[src/rtl/fifo_wr_arbiter.sv]
// Round-robin arbiter granting one requester at a time ownership of a FIFO write port
// for a burst of up to MaxBurst beats, tagging each written word with the owner index.
module fifo_wr_arbiter #(
  parameter  int DataWidth = 32,
  parameter  int NumReq    = 4,
  parameter  int MaxBurst  = 4,
  localparam int IdWidth   = $clog2(NumReq),
  localparam int CntWidth  = $clog2(MaxBurst + 1)
) (
  input  logic                          clk,
  input  logic                          rst,
  input  logic [NumReq-1:0]             reqValid,
  input  logic [NumReq*DataWidth-1:0]   reqData,
  input  logic [NumReq-1:0]             reqLast,
  output logic [NumReq-1:0]             reqReady,
  input  logic                          full,
  output logic                          writeEn,
  output logic [IdWidth+DataWidth-1:0]  writeData,
  output logic                          grantValid,
  output logic [IdWidth-1:0]            grantId,
  output logic                          dbg_state
);

  // Handshake: a beat from requester i transfers in any cycle where reqValid[i] and
  // reqReady[i] are both high; reqReady is only offered to the current owner, and only
  // while the FIFO is not full, so writeEn is exactly that transfer condition.

  typedef enum logic {
    IDLE  = 1'b0,
    BURST = 1'b1
  } state_e;

  state_e                state_q, state_d;
  logic [IdWidth-1:0]    rr_ptr_q, rr_ptr_d;
  logic [IdWidth-1:0]    owner_q, owner_d;
  logic [CntWidth-1:0]   beat_cnt_q, beat_cnt_d;

  logic [IdWidth-1:0]    pick_id;
  logic                  pick_valid;
  logic [IdWidth-1:0]    scan_idx;
  logic                  owner_valid;
  logic                  owner_last;
  logic [DataWidth-1:0]  owner_data;
  logic                  in_burst;
  logic                  write_en;
  logic                  last_beat;

  // Rotating scan starting at rr_ptr; NumReq is a power of two so the index wraps for free.
  always_comb begin
    pick_id    = '0;
    pick_valid = 1'b0;
    scan_idx   = '0;
    for (int i = 0; i < NumReq; i++) begin
      scan_idx = rr_ptr_q + IdWidth'(i);
      if (!pick_valid && reqValid[scan_idx]) begin
        pick_id    = scan_idx;
        pick_valid = 1'b1;
      end
    end
  end

  always_comb begin
    owner_valid = 1'b0;
    owner_last  = 1'b0;
    owner_data  = '0;
    for (int i = 0; i < NumReq; i++) begin
      if (owner_q == IdWidth'(i)) begin
        owner_valid = reqValid[i];
        owner_last  = reqLast[i];
        owner_data  = reqData[i*DataWidth +: DataWidth];
      end
    end
  end

  // Reset masks the write path combinationally so an aborted burst never writes.
  assign in_burst  = (state_q == BURST) && !rst;
  assign write_en  = in_burst && owner_valid && !full;
  assign last_beat = owner_last || (beat_cnt_q == CntWidth'(MaxBurst - 1));

  always_ff @(posedge clk) begin
    if (rst) begin
      state_q    <= IDLE;
      rr_ptr_q   <= '0;
      owner_q    <= '0;
      beat_cnt_q <= '0;
    end else begin
      state_q    <= state_d;
      rr_ptr_q   <= rr_ptr_d;
      owner_q    <= owner_d;
      beat_cnt_q <= beat_cnt_d;
    end
  end

  always_comb begin
    state_d    = state_q;
    rr_ptr_d   = rr_ptr_q;
    owner_d    = owner_q;
    beat_cnt_d = beat_cnt_q;
    case (state_q)
      IDLE: begin
        if (pick_valid) begin
          owner_d    = pick_id;
          beat_cnt_d = '0;
          state_d    = BURST;
        end
      end
      BURST: begin
        if (write_en) begin
          beat_cnt_d = beat_cnt_q + CntWidth'(1);
          if (last_beat) begin
            state_d  = IDLE;
            rr_ptr_d = owner_q + IdWidth'(1);
          end
        end
      end
      default: state_d = IDLE;
    endcase
  end

  always_comb begin
    reqReady   = '0;
    grantValid = in_burst;
    grantId    = in_burst ? owner_q : '0;
    if (in_burst) begin
      reqReady[owner_q] = !full;
    end
    writeEn    = write_en;
    writeData  = {owner_q, owner_data};
    dbg_state  = state_q;
  end

endmodule

[config.mk]
export PLATFORM = asap7
export DESIGN_NAME = fifo_wr_arbiter
export DESIGN_NICKNAME = d
export VERILOG_FILES = /design/src/rtl/fifo_wr_arbiter.sv
export SDC_FILE = /design/constraint.sdc
export NUM_CORES = 1
export LEC_CHECK = 0
export ABC_AREA = 1
export BUFFER_PORTS_ARGS = -buffer_cell BUFx2_ASAP7_75t_R
export CORE_ASPECT_RATIO = 0.5
export CORE_MARGIN = 1
export CORE_UTILIZATION = 30
export CORNER = BC
export CTS_CLUSTER_DIAMETER = 10
export DETAILED_ROUTE_END_ITERATION = 10
export HOLD_SLACK_MARGIN = 12.0
export PLACE_DENSITY = 0.71
export SYNTH_ARGS = -nofsm -noshare
export SYNTH_HDL_FRONTEND = slang
export SYNTH_SLANG_ARGS = --single-unit
export TNS_END_PERCENT = 1
[constraint.sdc]
# times in ps, capacitances in fF
create_clock -name clk -period 180 [get_ports clk]
set_input_delay 9 -clock clk [delete_from_list [all_inputs] [get_ports clk]]
set_output_delay 9 -clock clk [all_outputs]
set_load 2 [all_outputs]
==> metrics, run 1 <==
port bufs=181; P_sw=0.331 mW; first-pass GRT wire length=around 1600 um; M3 wire len=411 um; number of setup violations in the final report=36; placed cell area=43.7 um2; Leakage=about 30 nW; wl on M2=355 um; share of cells above drive strength 1=63.5%; Fill cells=467; Cell variety after synth=26; WP data arrival=approximately 190 ps; RSZ-0062 raised after global routing=yes; Comb pwr share=81.5%; CTS HTree Levels=1; peak supply drop=3730 uV; max_cap viols=0; Mapped Nets=381; WS Path Type=flop to primary output; cells along the critical path=BUFx6f -> NOR2x2 -> BUFx6f -> AO21x1 -> OA22x2 -> BUFx3; Critical Path Sink Type=primary output; number of global-route vias before repair=between 3000 and 4000; final setup margin=-19.7 ps; Syn. warnings=1; Crit path max-delay family=buffers and inverters; Synth Cell Area=27.3 um2; switching share of power=39.2%; CTS Buf Count=3; Syn Inst Count=242; Post-Syn Area per Cell=0.113 um2; remaining routing DRC violations=0; Core ar.=approximately 87 um2; most frequent CP cell=BUFx6f; Final Max Tran Viols=0; I/O pin count=about 180; required time worst endpoint=171 ps; R2R depth=9; Root Driver=BUFx4; CTS tree=built; Total GRT Usage=8.90%; Die W=approximately 15 um; total stage count of the critical path=6; placed insts=roughly 490; DR iter-0 viols=49; largest net degree at the start of global routing=22; total die area=135 um2; post-DR wirelength/cell=2.04 um; nets=597; worst-case clock buffer depth=2; min cycle time layout=between 150 and 200 ps; flop2flop setup slack=0.05 ps; clock transition at the registers of the reported paths=10 ps; Initial Util=31.3%; Max Fclk=5010 MHz; row cnt=24; Syn-to-layout area delta=72.2%; Final period util=111%; post-place setup slack=-1.60 ps; PD cells=18000 nW/um2; worst path buffer plus inverter count=3; gpl congestion=0.603; design area=46.9 um2; Synth Register Bits=8; Clock power frac=about 8.4%; register area share after synthesis=8.56%; Non-Filler Instances=around 500; Diodes inserted=0; Num Clock Sinks=8; worst clock skew=1.22 ps; total wire length=1030 um; relative slew slack=84.8%; GRT overflow=0; outcome=finished, violations left; setup_tns=-558 ps; slowest stage delay, CP=46 ps; Hold Path Class=input pin to flop; DR vias=3313; DR top layer=M5; Vias/cell=6.56; post-detail-place hpwl=roughly 850 um; M4 WL=119 um; sequential share of power=10.1%; violated checks=setup timing; post-route ant nets=0; Least-Margin Pin Slew=a little under 50 ps; final core utilization=53.8%; first-pass detailed-route iteration total=4; Final Hold Fails=0; Int Pwr=about 0.51 mW; Die H=between 8 and 9 um; Worst Hold Depth=5; clock latency at the later pin of the worst-skew pair=around 35 ps; CP max FO=21; Crit-path slowest cell=DFFHQNx2; Worst setup SP type=flop
cells in the mapped netlist, drive strengths merged:
| cell | count | area (um2) |
|---|---|---|
| NOR2 | 35 | 3.47 |
| NAND3 | 4 | 0.642 |
| AO21 | 26 | 2.27 |
| BUF | 17 | 1.52 |
| INV | 23 | 1.08 |
| XNOR2 | 1 | 0.160 |
| OA21 | 1 | 0.102 |
| AO221 | 9 | 1.31 |
| AND3 | 2 | 0.175 |
| OA22 | 23 | 3.35 |
| NOR3 | 2 | 0.321 |
| AND2 | 4 | 0.350 |
| DFFHQN | 8 | 2.33 |
| AOI21 | 10 | 1.17 |
| OAI22 | 1 | 0.146 |
| NAND2 | 28 | 2.74 |
| OAI21 | 15 | 1.75 |
| AO22 | 32 | 4.20 |
| XOR2 | 1 | 0.160 |
per-stage QoR:
stage	hold WS [ps]	power (mW)
after floorplan	20.8	0.458
after global placement	26.9	0.687
after detailed placement	27.3	0.688
after CTS	18.4	0.831
after global routing	19.9	0.875
final	18.3	0.845
routing by layer:
metal / up-vias / GRT usage [%]
M1: 1314 / -
M6: 0 / 0
M7: - / 0
M5: 0 / 6.93
M4: 128 / 2.07
M3: 271 / 15.2
M2: 1600 / 19.9
cells in the final DEF, fill, tap and decap left out, drive strengths merged:
cell type and instances:
AND2 4, AND3 2, AO21 26, AO22 32
AO221 9, AOI21 10, BUF 232, DFFHQN 8
INV 23, NAND2 28, NAND3 4, NOR2 35
NOR3 2, OA21 1, OA22 23, OAI21 15
OAI22 1, XNOR2 1, XOR2 1
worst paths after layout:
path / from / endpoint
hold / removal: rst / beat_cnt_q[0]
setup reg to reg: owner_q[1] / beat_cnt_q[1]
setup / recovery: owner_q[1] / writeData[3]
hold reg to reg: beat_cnt_q[2] / beat_cnt_q[2]
power by group through the flow:
stage	clock [mW]	sequential [mW]	combinational (mW)
after floorplan	0	0.0866	0.372
after global placement	0	0.0872	0.600
after detailed placement	0	0.0873	0.601
after CTS	0.0718	0.0850	0.674
after global routing	0.0751	0.0854	0.714
final	0.0713	0.0851	0.688
layout make-up:
cell class                 instances  area [um2]  area share, %
clock buffer                       4       0.379          0.808
inverter                          23        1.20           2.55
multi-input combinational        194        22.6           48.3
sequential                         8        2.38           5.07
tap                               48        1.40           2.98
timing repair buffer             228        18.9           40.3
flip-flops by register name, summed over array words and instances (netlist names):
name / flops
owner_q: 2
beat_cnt_q: 3
rr_ptr_q: 2
dbg_state: 1
tightest hold or removal path, delay by kind of cell:
family / cells / cell delay (ps)
buf+inv: 3 / 37
compound gates: 1 / 12
simple gates: 1 / 6
timing repair:
action | in CTS | in global routing
hold buffers | 3 | 0
resized for setup | 60 | 17
gates cloned | 3 | 0
setup buffers | 5 | 3
pin swaps | 19 | 8
hold endpoints to repair | 7 | 0
setup endpoints to repair | 38 | 43
cell families (layout without fill, tap and decap cells):
kind of cell	Yosys count	count (layout)	synth area share (%)
compound gates	117	117	52.5
xor+xnor	2	2	1.18
buf+inv	40	255	9.52
flops	8	8	8.56
simple gates	75	75	28.3
No activity file was read; power rests on OpenSTA's default activity.
==> run 2: changes to the inputs <==
--- a/config.mk
+++ b/config.mk
@@ -5,7 +5,6 @@
 export SDC_FILE = /design/constraint.sdc
 export NUM_CORES = 1
 export LEC_CHECK = 0
-export ABC_AREA = 1
 export BUFFER_PORTS_ARGS = -buffer_cell BUFx2_ASAP7_75t_R
 export CORE_ASPECT_RATIO = 0.5
 export CORE_MARGIN = 1
@@ -14,7 +13,7 @@
 export CTS_CLUSTER_DIAMETER = 10
 export DETAILED_ROUTE_END_ITERATION = 10
 export HOLD_SLACK_MARGIN = 12.0
-export PLACE_DENSITY = 0.71
+export PLACE_DENSITY = 0.7
 export SYNTH_ARGS = -nofsm -noshare
 export SYNTH_HDL_FRONTEND = slang
 export SYNTH_SLANG_ARGS = --single-unit
==> metrics, run 2 <==
outcome=finished, violations left (unchanged); violated checks=setup timing (unchanged); Root Driver=BUFx4 (unchanged); post-route ant nets=0 (unchanged); Total GRT Usage=8.85% (was 8.90%); post-DR wirelength/cell=1.92 um (was 2.04 um); PD cells=18000 nW/um2 (about the same); Leakage=34.5 nW (was 30.0 nW); Least-Margin Pin Slew=51.0 ps (was 48.6 ps); DR iter-0 viols=64 (was 49); Crit-path slowest cell=DFFHQNx2 (unchanged); clock transition at the registers of the reported paths=10 ps (about the same); worst hold margin=14.7 ps (was 18.3 ps); number of global-route vias before repair=3543 (was 3244); P_sw=0.293 mW (was 0.331 mW); worst clock skew=0.657 ps (was 1.22 ps); switching share of power=35.6% (was 39.2%); port bufs=181 (unchanged); Num Clock Sinks=8 (unchanged); gpl congestion=0.602 (was 0.603); Die H=8.84 um (was 8.74 um); Die W=15.7 um (was 15.5 um); top-count cell post-synth=AO21x1 (was AO22x1); commonest cells after routing, fill and taps aside=BUFx2 (161), AO21x1 (70), AND2x2 (63) (was BUFx2 (151), BUFx3 (56), AO22x1 (30)); first-pass detailed-route iteration total=3 (was 4); Final period util=115% (was 111%); Synth top area share=21.8% (was 15.4%); Initial Util=30.6% (was 31.3%); M3 wire len=440 um (was 411 um); Vias/cell=6.56 (about the same); clock latency at the later pin of the worst-skew pair=34 ps (was 35 ps); commonest cells in the netlist=AO21x1 (70), AND2x2 (69), OA21x2 (33), OR2x2 (33), BUFx2 (23) (was AO22x1 (32), NOR2x1 (28), AO21x1 (26), NAND2x1 (23), OA22x2 (23)); Syn Inst Count=293 (was 242); biggest regs=beat_cnt_q x3, owner_q x2, rr_ptr_q x2 (unchanged); WP data arrival=198 ps (was 191 ps); max reg flops=3 (unchanged); relative slew slack=84.1% (was 84.8%); Worst setup SP type=flop (unchanged); Final Hold Fails=0 (unchanged); max_cap viols=0 (unchanged); min cycle time layout=207 ps (was 200 ps); register area share after synthesis=8.31% (was 8.56%); final setup margin=-26.6 ps (was -19.7 ps); design area=45.6 um2 (was 46.9 um2); sequential share of power=10.0% (was 10.1%); placed insts=518 (was 487); Cell variety after synth=27 (was 26); FF/Latch Area=2.35 um2 (was 2.38 um2); Final Max Tran Viols=0 (unchanged); ys flop type=DFFHQNx1 (unchanged); remaining routing DRC violations=0 (unchanged); Core ar.=91.9 um2 (was 87.1 um2); area leader, netlist=AO21x1 (was AO22x1); Fill cells=543 (was 467); placed cell area=42.9 um2 (was 43.7 um2); Area contributors post-synth=AO21x1 (22%), AND2x2 (22%), OA21x2 (12%) (was AO22x1 (15%), OA22x2 (12%), NOR2x1 (9.0%)); CTS Buf Count=3 (unchanged); Non-Filler Instances=533 (was 505); area of the multi-input gates=23.7 um2 (was 22.6 um2); CTS HTree Levels=1 (unchanged); WS Path Type=flop to primary output (unchanged); number of setup violations in the final report=36 (unchanged); DR vias=3499 (was 3313); commonest non-fill, non-tap cell in the layout=BUFx2 (unchanged); first-pass GRT wire length=1600 um (was 1570 um); Critical Path Sink Type=primary output (unchanged); Top reg by flops=beat_cnt_q (unchanged); Synth Register Bits=8 (unchanged); Post-Syn Area per Cell=0.0958 um2 (was 0.113 um2); Comb pwr share=82.4% (was 81.5%); slowest stage delay, CP=49 ps (was 46 ps); Diodes inserted=0 (unchanged); Max Fclk=4840 MHz (was 5010 MHz); Clock power frac=7.6% (was 8.4%); cells along the critical path=BUFx6f -> BUFx12f -> AND2x2 -> AO21x1 -> OR2x2 -> OA21x2 -> BUFx6f (was BUFx6f -> NOR2x2 -> BUFx6f -> AO21x1 -> OA22x2 -> BUFx3); Post-synth ARST share=0% (unchanged); CTS tree=built (unchanged); Hold Path Class=input pin to flop (unchanged); post-detail-place hpwl=828 um (was 846 um); total wire length=1030 um (about the same); RSZ-0062 raised after global routing=yes (unchanged); largest net degree at the start of global routing=29 (was 22); GRT overflow=0 (unchanged); Mapped Nets=432 (was 381); Int Pwr=0.530 mW (was 0.514 mW); CP max FO=7 (was 21); row cnt=25 (was 24); most frequent CP cell=BUFx6f (unchanged); peak supply drop=4420 uV (was 3730 uV); total die area=139 um2 (was 135 um2); required time worst endpoint=171 ps (about the same); Syn. warnings=1 (unchanged); I/O pin count=182 (unchanged); Syn-to-layout area delta=62.6% (was 72.2%); M4 WL=73 um (was 119 um); share of cells above drive strength 1=75.2% (was 63.5%); worst-case clock buffer depth=2 (unchanged); wl on M2=318 um (was 355 um); Synth Cell Area=28.1 um2 (was 27.3 um2); nets=624 (was 597)
## run 2: changes by cell type after synthesis, moves of 9 or more
cell	previous run	this run
OR2x2	0	33
AO21x1	26	70
NAND2x1	23	5
BUFx2	14	23
OA22x2	23	3
OA21x2	1	33
AO22x1	32	0
OAI21x1	15	3
INVx1	20	10
AO221x1	9	0
NOR2x1	28	10
AOI21x1	10	1
AND2x2	4	69
## run 2: path summary, 6_finish.rpt
| check | from | to | slack (ps) | cells after the start |
|---|---|---|---|---|
| setup / recovery | owner_q[1] | writeData[20] | -27 | 7 |
| hold / removal | reqValid[2] | dbg_state | 15 | 4 |
| setup reg to reg | owner_q[1] | dbg_state | -13 | 8 |
| hold reg to reg | beat_cnt_q[1] | beat_cnt_q[1] | 43 | 1 |
## run 2: routing by layer
layer  part of all wire (%)  vias up  track usage, %
M1                        -     1372               -
M3                       43      261            16.9
M2                       31     1679            16.4
M5                       19        0            8.27
M4                      7.1      187            2.11
M7                        0        -               0
M6                        0        0               0
## run 2: kinds of logic (layout without fill, tap and decap cells)
group / Yosys count / in the layout / share of synthesized area [%]
flops: 8 / 8 / 8.31
buf+inv: 36 / 226 / 8.62
simple gates: 129 / 129 / 40.8
compound gates: 119 / 119 / 41.7
xor+xnor: 1 / 1 / 0.571
## run 2: metrics by stage
step | util, % | power [mW] | TNS, ps | setup WS [ps]
after floorplan | - | 0.508 | 0 | 0.00669
after global placement | 46.7 | 0.694 | 0 | 2.41
after detailed placement | 46.7 | 0.696 | 0 | 0.277
after CTS | 49.5 | 0.820 | -816 | -24.8
after global routing | 49.7 | 0.853 | -1018 | -30.7
final | 49.7 | 0.823 | -837 | -26.6
## run 2: area by class of cell
cell class	count	area share [%]
inverter	11	1.15
clock buffer	3	0.671
sequential	8	5.14
multi-input combinational	249	51.9
timing repair buffer	212	38.0
tap	50	3.19
## run 2: repair_timing
item                       4_1_cts  5_1_grt
pin swaps                        4        2
hold endpoints to repair         4        0
setup buffers                    4        0
hold buffers                     2        0
gates resized for setup         39        3
setup endpoints to repair       33       38
gates cloned                     6        0
## run 2: critical path, delay by kind of cell, from the launching register on
family | cells | cell delay [ps]
DFF | 1 | 49
buffers and inverters | 3 | 52
AOI/OAI and AO/OA | 2 | 28
and+or+nand+nor | 2 | 31
## run 2: power by group through the flow
| stage | sequential, mW | combinational, mW | clock [mW] |
|---|---|---|---|
| 2_1_floorplan | 0.0825 | 0.426 | 0 |
| 3_3_place_gp | 0.0826 | 0.611 | 0 |
| 3_5_place_dp | 0.0829 | 0.614 | 0 |
| 4_1_cts | 0.0822 | 0.675 | 0.0628 |
| 5_1_grt | 0.0827 | 0.705 | 0.0651 |
| 6_report | 0.0822 | 0.678 | 0.0625 |
==> run 3: changes to the inputs <==
--- a/config.mk
+++ b/config.mk
@@ -13,7 +13,7 @@
 export CTS_CLUSTER_DIAMETER = 10
 export DETAILED_ROUTE_END_ITERATION = 10
 export HOLD_SLACK_MARGIN = 12.0
-export PLACE_DENSITY = 0.7
+export PLACE_DENSITY = 0.77
 export SYNTH_ARGS = -nofsm -noshare
 export SYNTH_HDL_FRONTEND = slang
 export SYNTH_SLANG_ARGS = --single-unit
==> metrics, run 3 (same netlist as run 2, synthesis figures left out) <==
Diodes inserted=0 (unchanged); commonest non-fill, non-tap cell in the layout=BUFx2 (unchanged); post-detail-place hpwl=807 um (was 828 um); Top reg by flops=beat_cnt_q (unchanged); max reg flops=3 (unchanged); Final Hold Fails=0 (unchanged); end of the worst register-to-register path=beat_cnt_q[2] (was dbg_state); Final period util=112% (was 115%); CTS Buf Count=3 (unchanged); Worst Hold Depth=4 (unchanged); Crit path max-delay family=buffers and inverters (unchanged); WHS Endpoint=dbg_state (unchanged); relative slew slack=87.0% (was 84.1%); most frequent CP cell=BUFx2 (was BUFx6f); port bufs=181 (unchanged); biggest regs=beat_cnt_q x3, owner_q x2, rr_ptr_q x2 (unchanged); WP data arrival=193 ps (was 198 ps); post-route ant nets=0 (unchanged); setup_tns=-728 ps (was -837 ps); CTS HTree Levels=1 (unchanged); post-DR wirelength/cell=1.93 um (was 1.92 um); largest net degree at the start of global routing=23 (was 29); Die H=8.84 um (unchanged); RSZ-0062 raised after global routing=yes (unchanged); WS Path Type=flop to primary output (unchanged); worst path buffer plus inverter count=3 (unchanged); Root Driver=BUFx4 (unchanged); design area=46.5 um2 (was 45.6 um2); share of cells above drive strength 1=75.2% (about the same); row cnt=25 (unchanged); Hold Path Class=input pin to flop (unchanged); Least-Margin Pin Slew=41.7 ps (was 51.0 ps); worst-case clock buffer depth=2 (unchanged); total die area=139 um2 (unchanged); Vias/cell=6.47 (was 6.56); Num Clock Sinks=8 (unchanged); Reg-to-Reg Start=owner_q[1] (unchanged); Final Max Tran Viols=0 (unchanged); required time worst endpoint=171 ps (about the same); cells along the critical path=BUFx2 -> BUFx4 -> AND2x2 -> AO21x1 -> OA21x2 -> BUFx2 (was BUFx6f -> BUFx12f -> AND2x2 -> AO21x1 -> OR2x2 -> OA21x2 -> BUFx6f); number of global-route vias before repair=3409 (was 3543); max_cap viols=0 (unchanged); Max Fclk=4950 MHz (was 4840 MHz); worst clock skew=0.705 ps (was 0.657 ps); final setup margin=-21.9 ps (was -26.6 ps); flop2flop setup slack=-19 ps (was -13 ps); CTS tree=built (unchanged); Core ar.=91.9 um2 (unchanged); placed cell area=42.9 um2 (unchanged); CP max FO=8 (was 7); nets=629 (was 624); Overall Power=0.837 mW (was 0.823 mW); Crit-path slowest cell=DFFHQNx1 (was DFFHQNx2); clock transition at the registers of the reported paths=10 ps (about the same); DR iter-0 viols=46 (was 64); violated checks=setup timing (unchanged); R2R depth=8 (unchanged); Initial Util=30.6% (unchanged); GRT overflow=0 (unchanged); gpl congestion=0.602 (about the same); Die W=15.7 um (unchanged); PD cells=18000 nW/um2 (about the same); Worst setup SP type=flop (unchanged); min cycle time layout=202 ps (was 207 ps); DR vias=3479 (was 3499); number of setup violations in the final report=39 (was 36); remaining routing DRC violations=0 (unchanged); Hold Path Origin=reqValid[2] (unchanged); Total GRT Usage=8.23% (was 8.85%); peak supply drop=3700 uV (was 4420 uV); slowest stage delay, CP=45 ps (was 49 ps); first-pass GRT wire length=1500 um (was 1600 um); first-pass detailed-route iteration total=4 (was 3); commonest cells after routing, fill and taps aside=BUFx2 (166), AO21x1 (70), AND2x2 (59) (was BUFx2 (161), AO21x1 (70), AND2x2 (63)); I/O pin count=182 (unchanged); Critical Path Sink Type=primary output (unchanged); outcome=finished, violations left (unchanged); post-place setup slack=3.69 ps (was 0.277 ps); Leakage=35.6 nW (was 34.5 nW); total wire length=1040 um (was 1030 um); clock latency at the later pin of the worst-skew pair=34 ps (about the same); Syn-to-layout area delta=65.6% (was 62.6%)
-- run 3: stage by stage --
stage               hold slack, ps  std cells  utilization, %
floorplan                     16.2        293               -
global placement              34.2        518            46.7
detailed placement            34.2        518            46.7
CTS                           14.4        530            48.4
global route                  16.8        538            50.6
finish                        14.5        538            50.6
-- run 3: where the power goes --
part | internal (mW) | switching, mW
logic | 0.423 | 0.269
registers | 0.0759 | 0.00576
clock network | 0.0397 | 0.0233
-- run 3: layout make-up --
cell class	count	area, um2
Tap cell	50	1.46
Fill cell	524	45.4
Clock buffer	3	0.306
Multi-Input combinational cell	249	23.9
Timing Repair Buffer	217	17.9
Inverter	11	0.583
Sequential cell	8	2.33
-- run 3: what timing repair did --
item                                    CTS  global route
hold buffers                              2             0
pin swaps                                 2            15
hold endpoints to repair                  4             0
endpoints found under the setup margin   34            38
gates cloned                              3             5
setup buffers                             4             3
gates resized for setup                  14            38
-- run 3: worst min-delay path, cell delays in order --
cell	delay (ps)
BUFx2	14
NOR2x1	10
AO21x1	19
OAI22x1	7
-- run 3: worst max-delay path by stage --
stage	startpoint	slack, ps	depth (start not counted)	endpoint
global placement	owner_q[0]	5	5	beat_cnt_q[2]
CTS	owner_q[1]	-20	7	writeData[17]
detailed placement	owner_q[0]	4	5	beat_cnt_q[2]
global route	owner_q[1]	-26	7	writeData[28]
floorplan	dbg_state	0.007	5	beat_cnt_q[2]
finish	owner_q[1]	-22	6	writeData[28]
-- run 3: layer usage --
| layer | part of all wire, % | vias to the layer above | routed length [um] | GRT usage (%) |
|---|---|---|---|---|
| M2 | 32 | 1647 | 333 | 15.4 |
| M1 | - | 1382 | - | - |
| M3 | 41 | 270 | 425 | 15.2 |
| M5 | 19 | 0 | 193 | 8.43 |
| M7 | 0 | - | 0 | 0 |
| M4 | 8.2 | 180 | 85 | 1.77 |
| M6 | 0 | 0 | 0 | 0 |
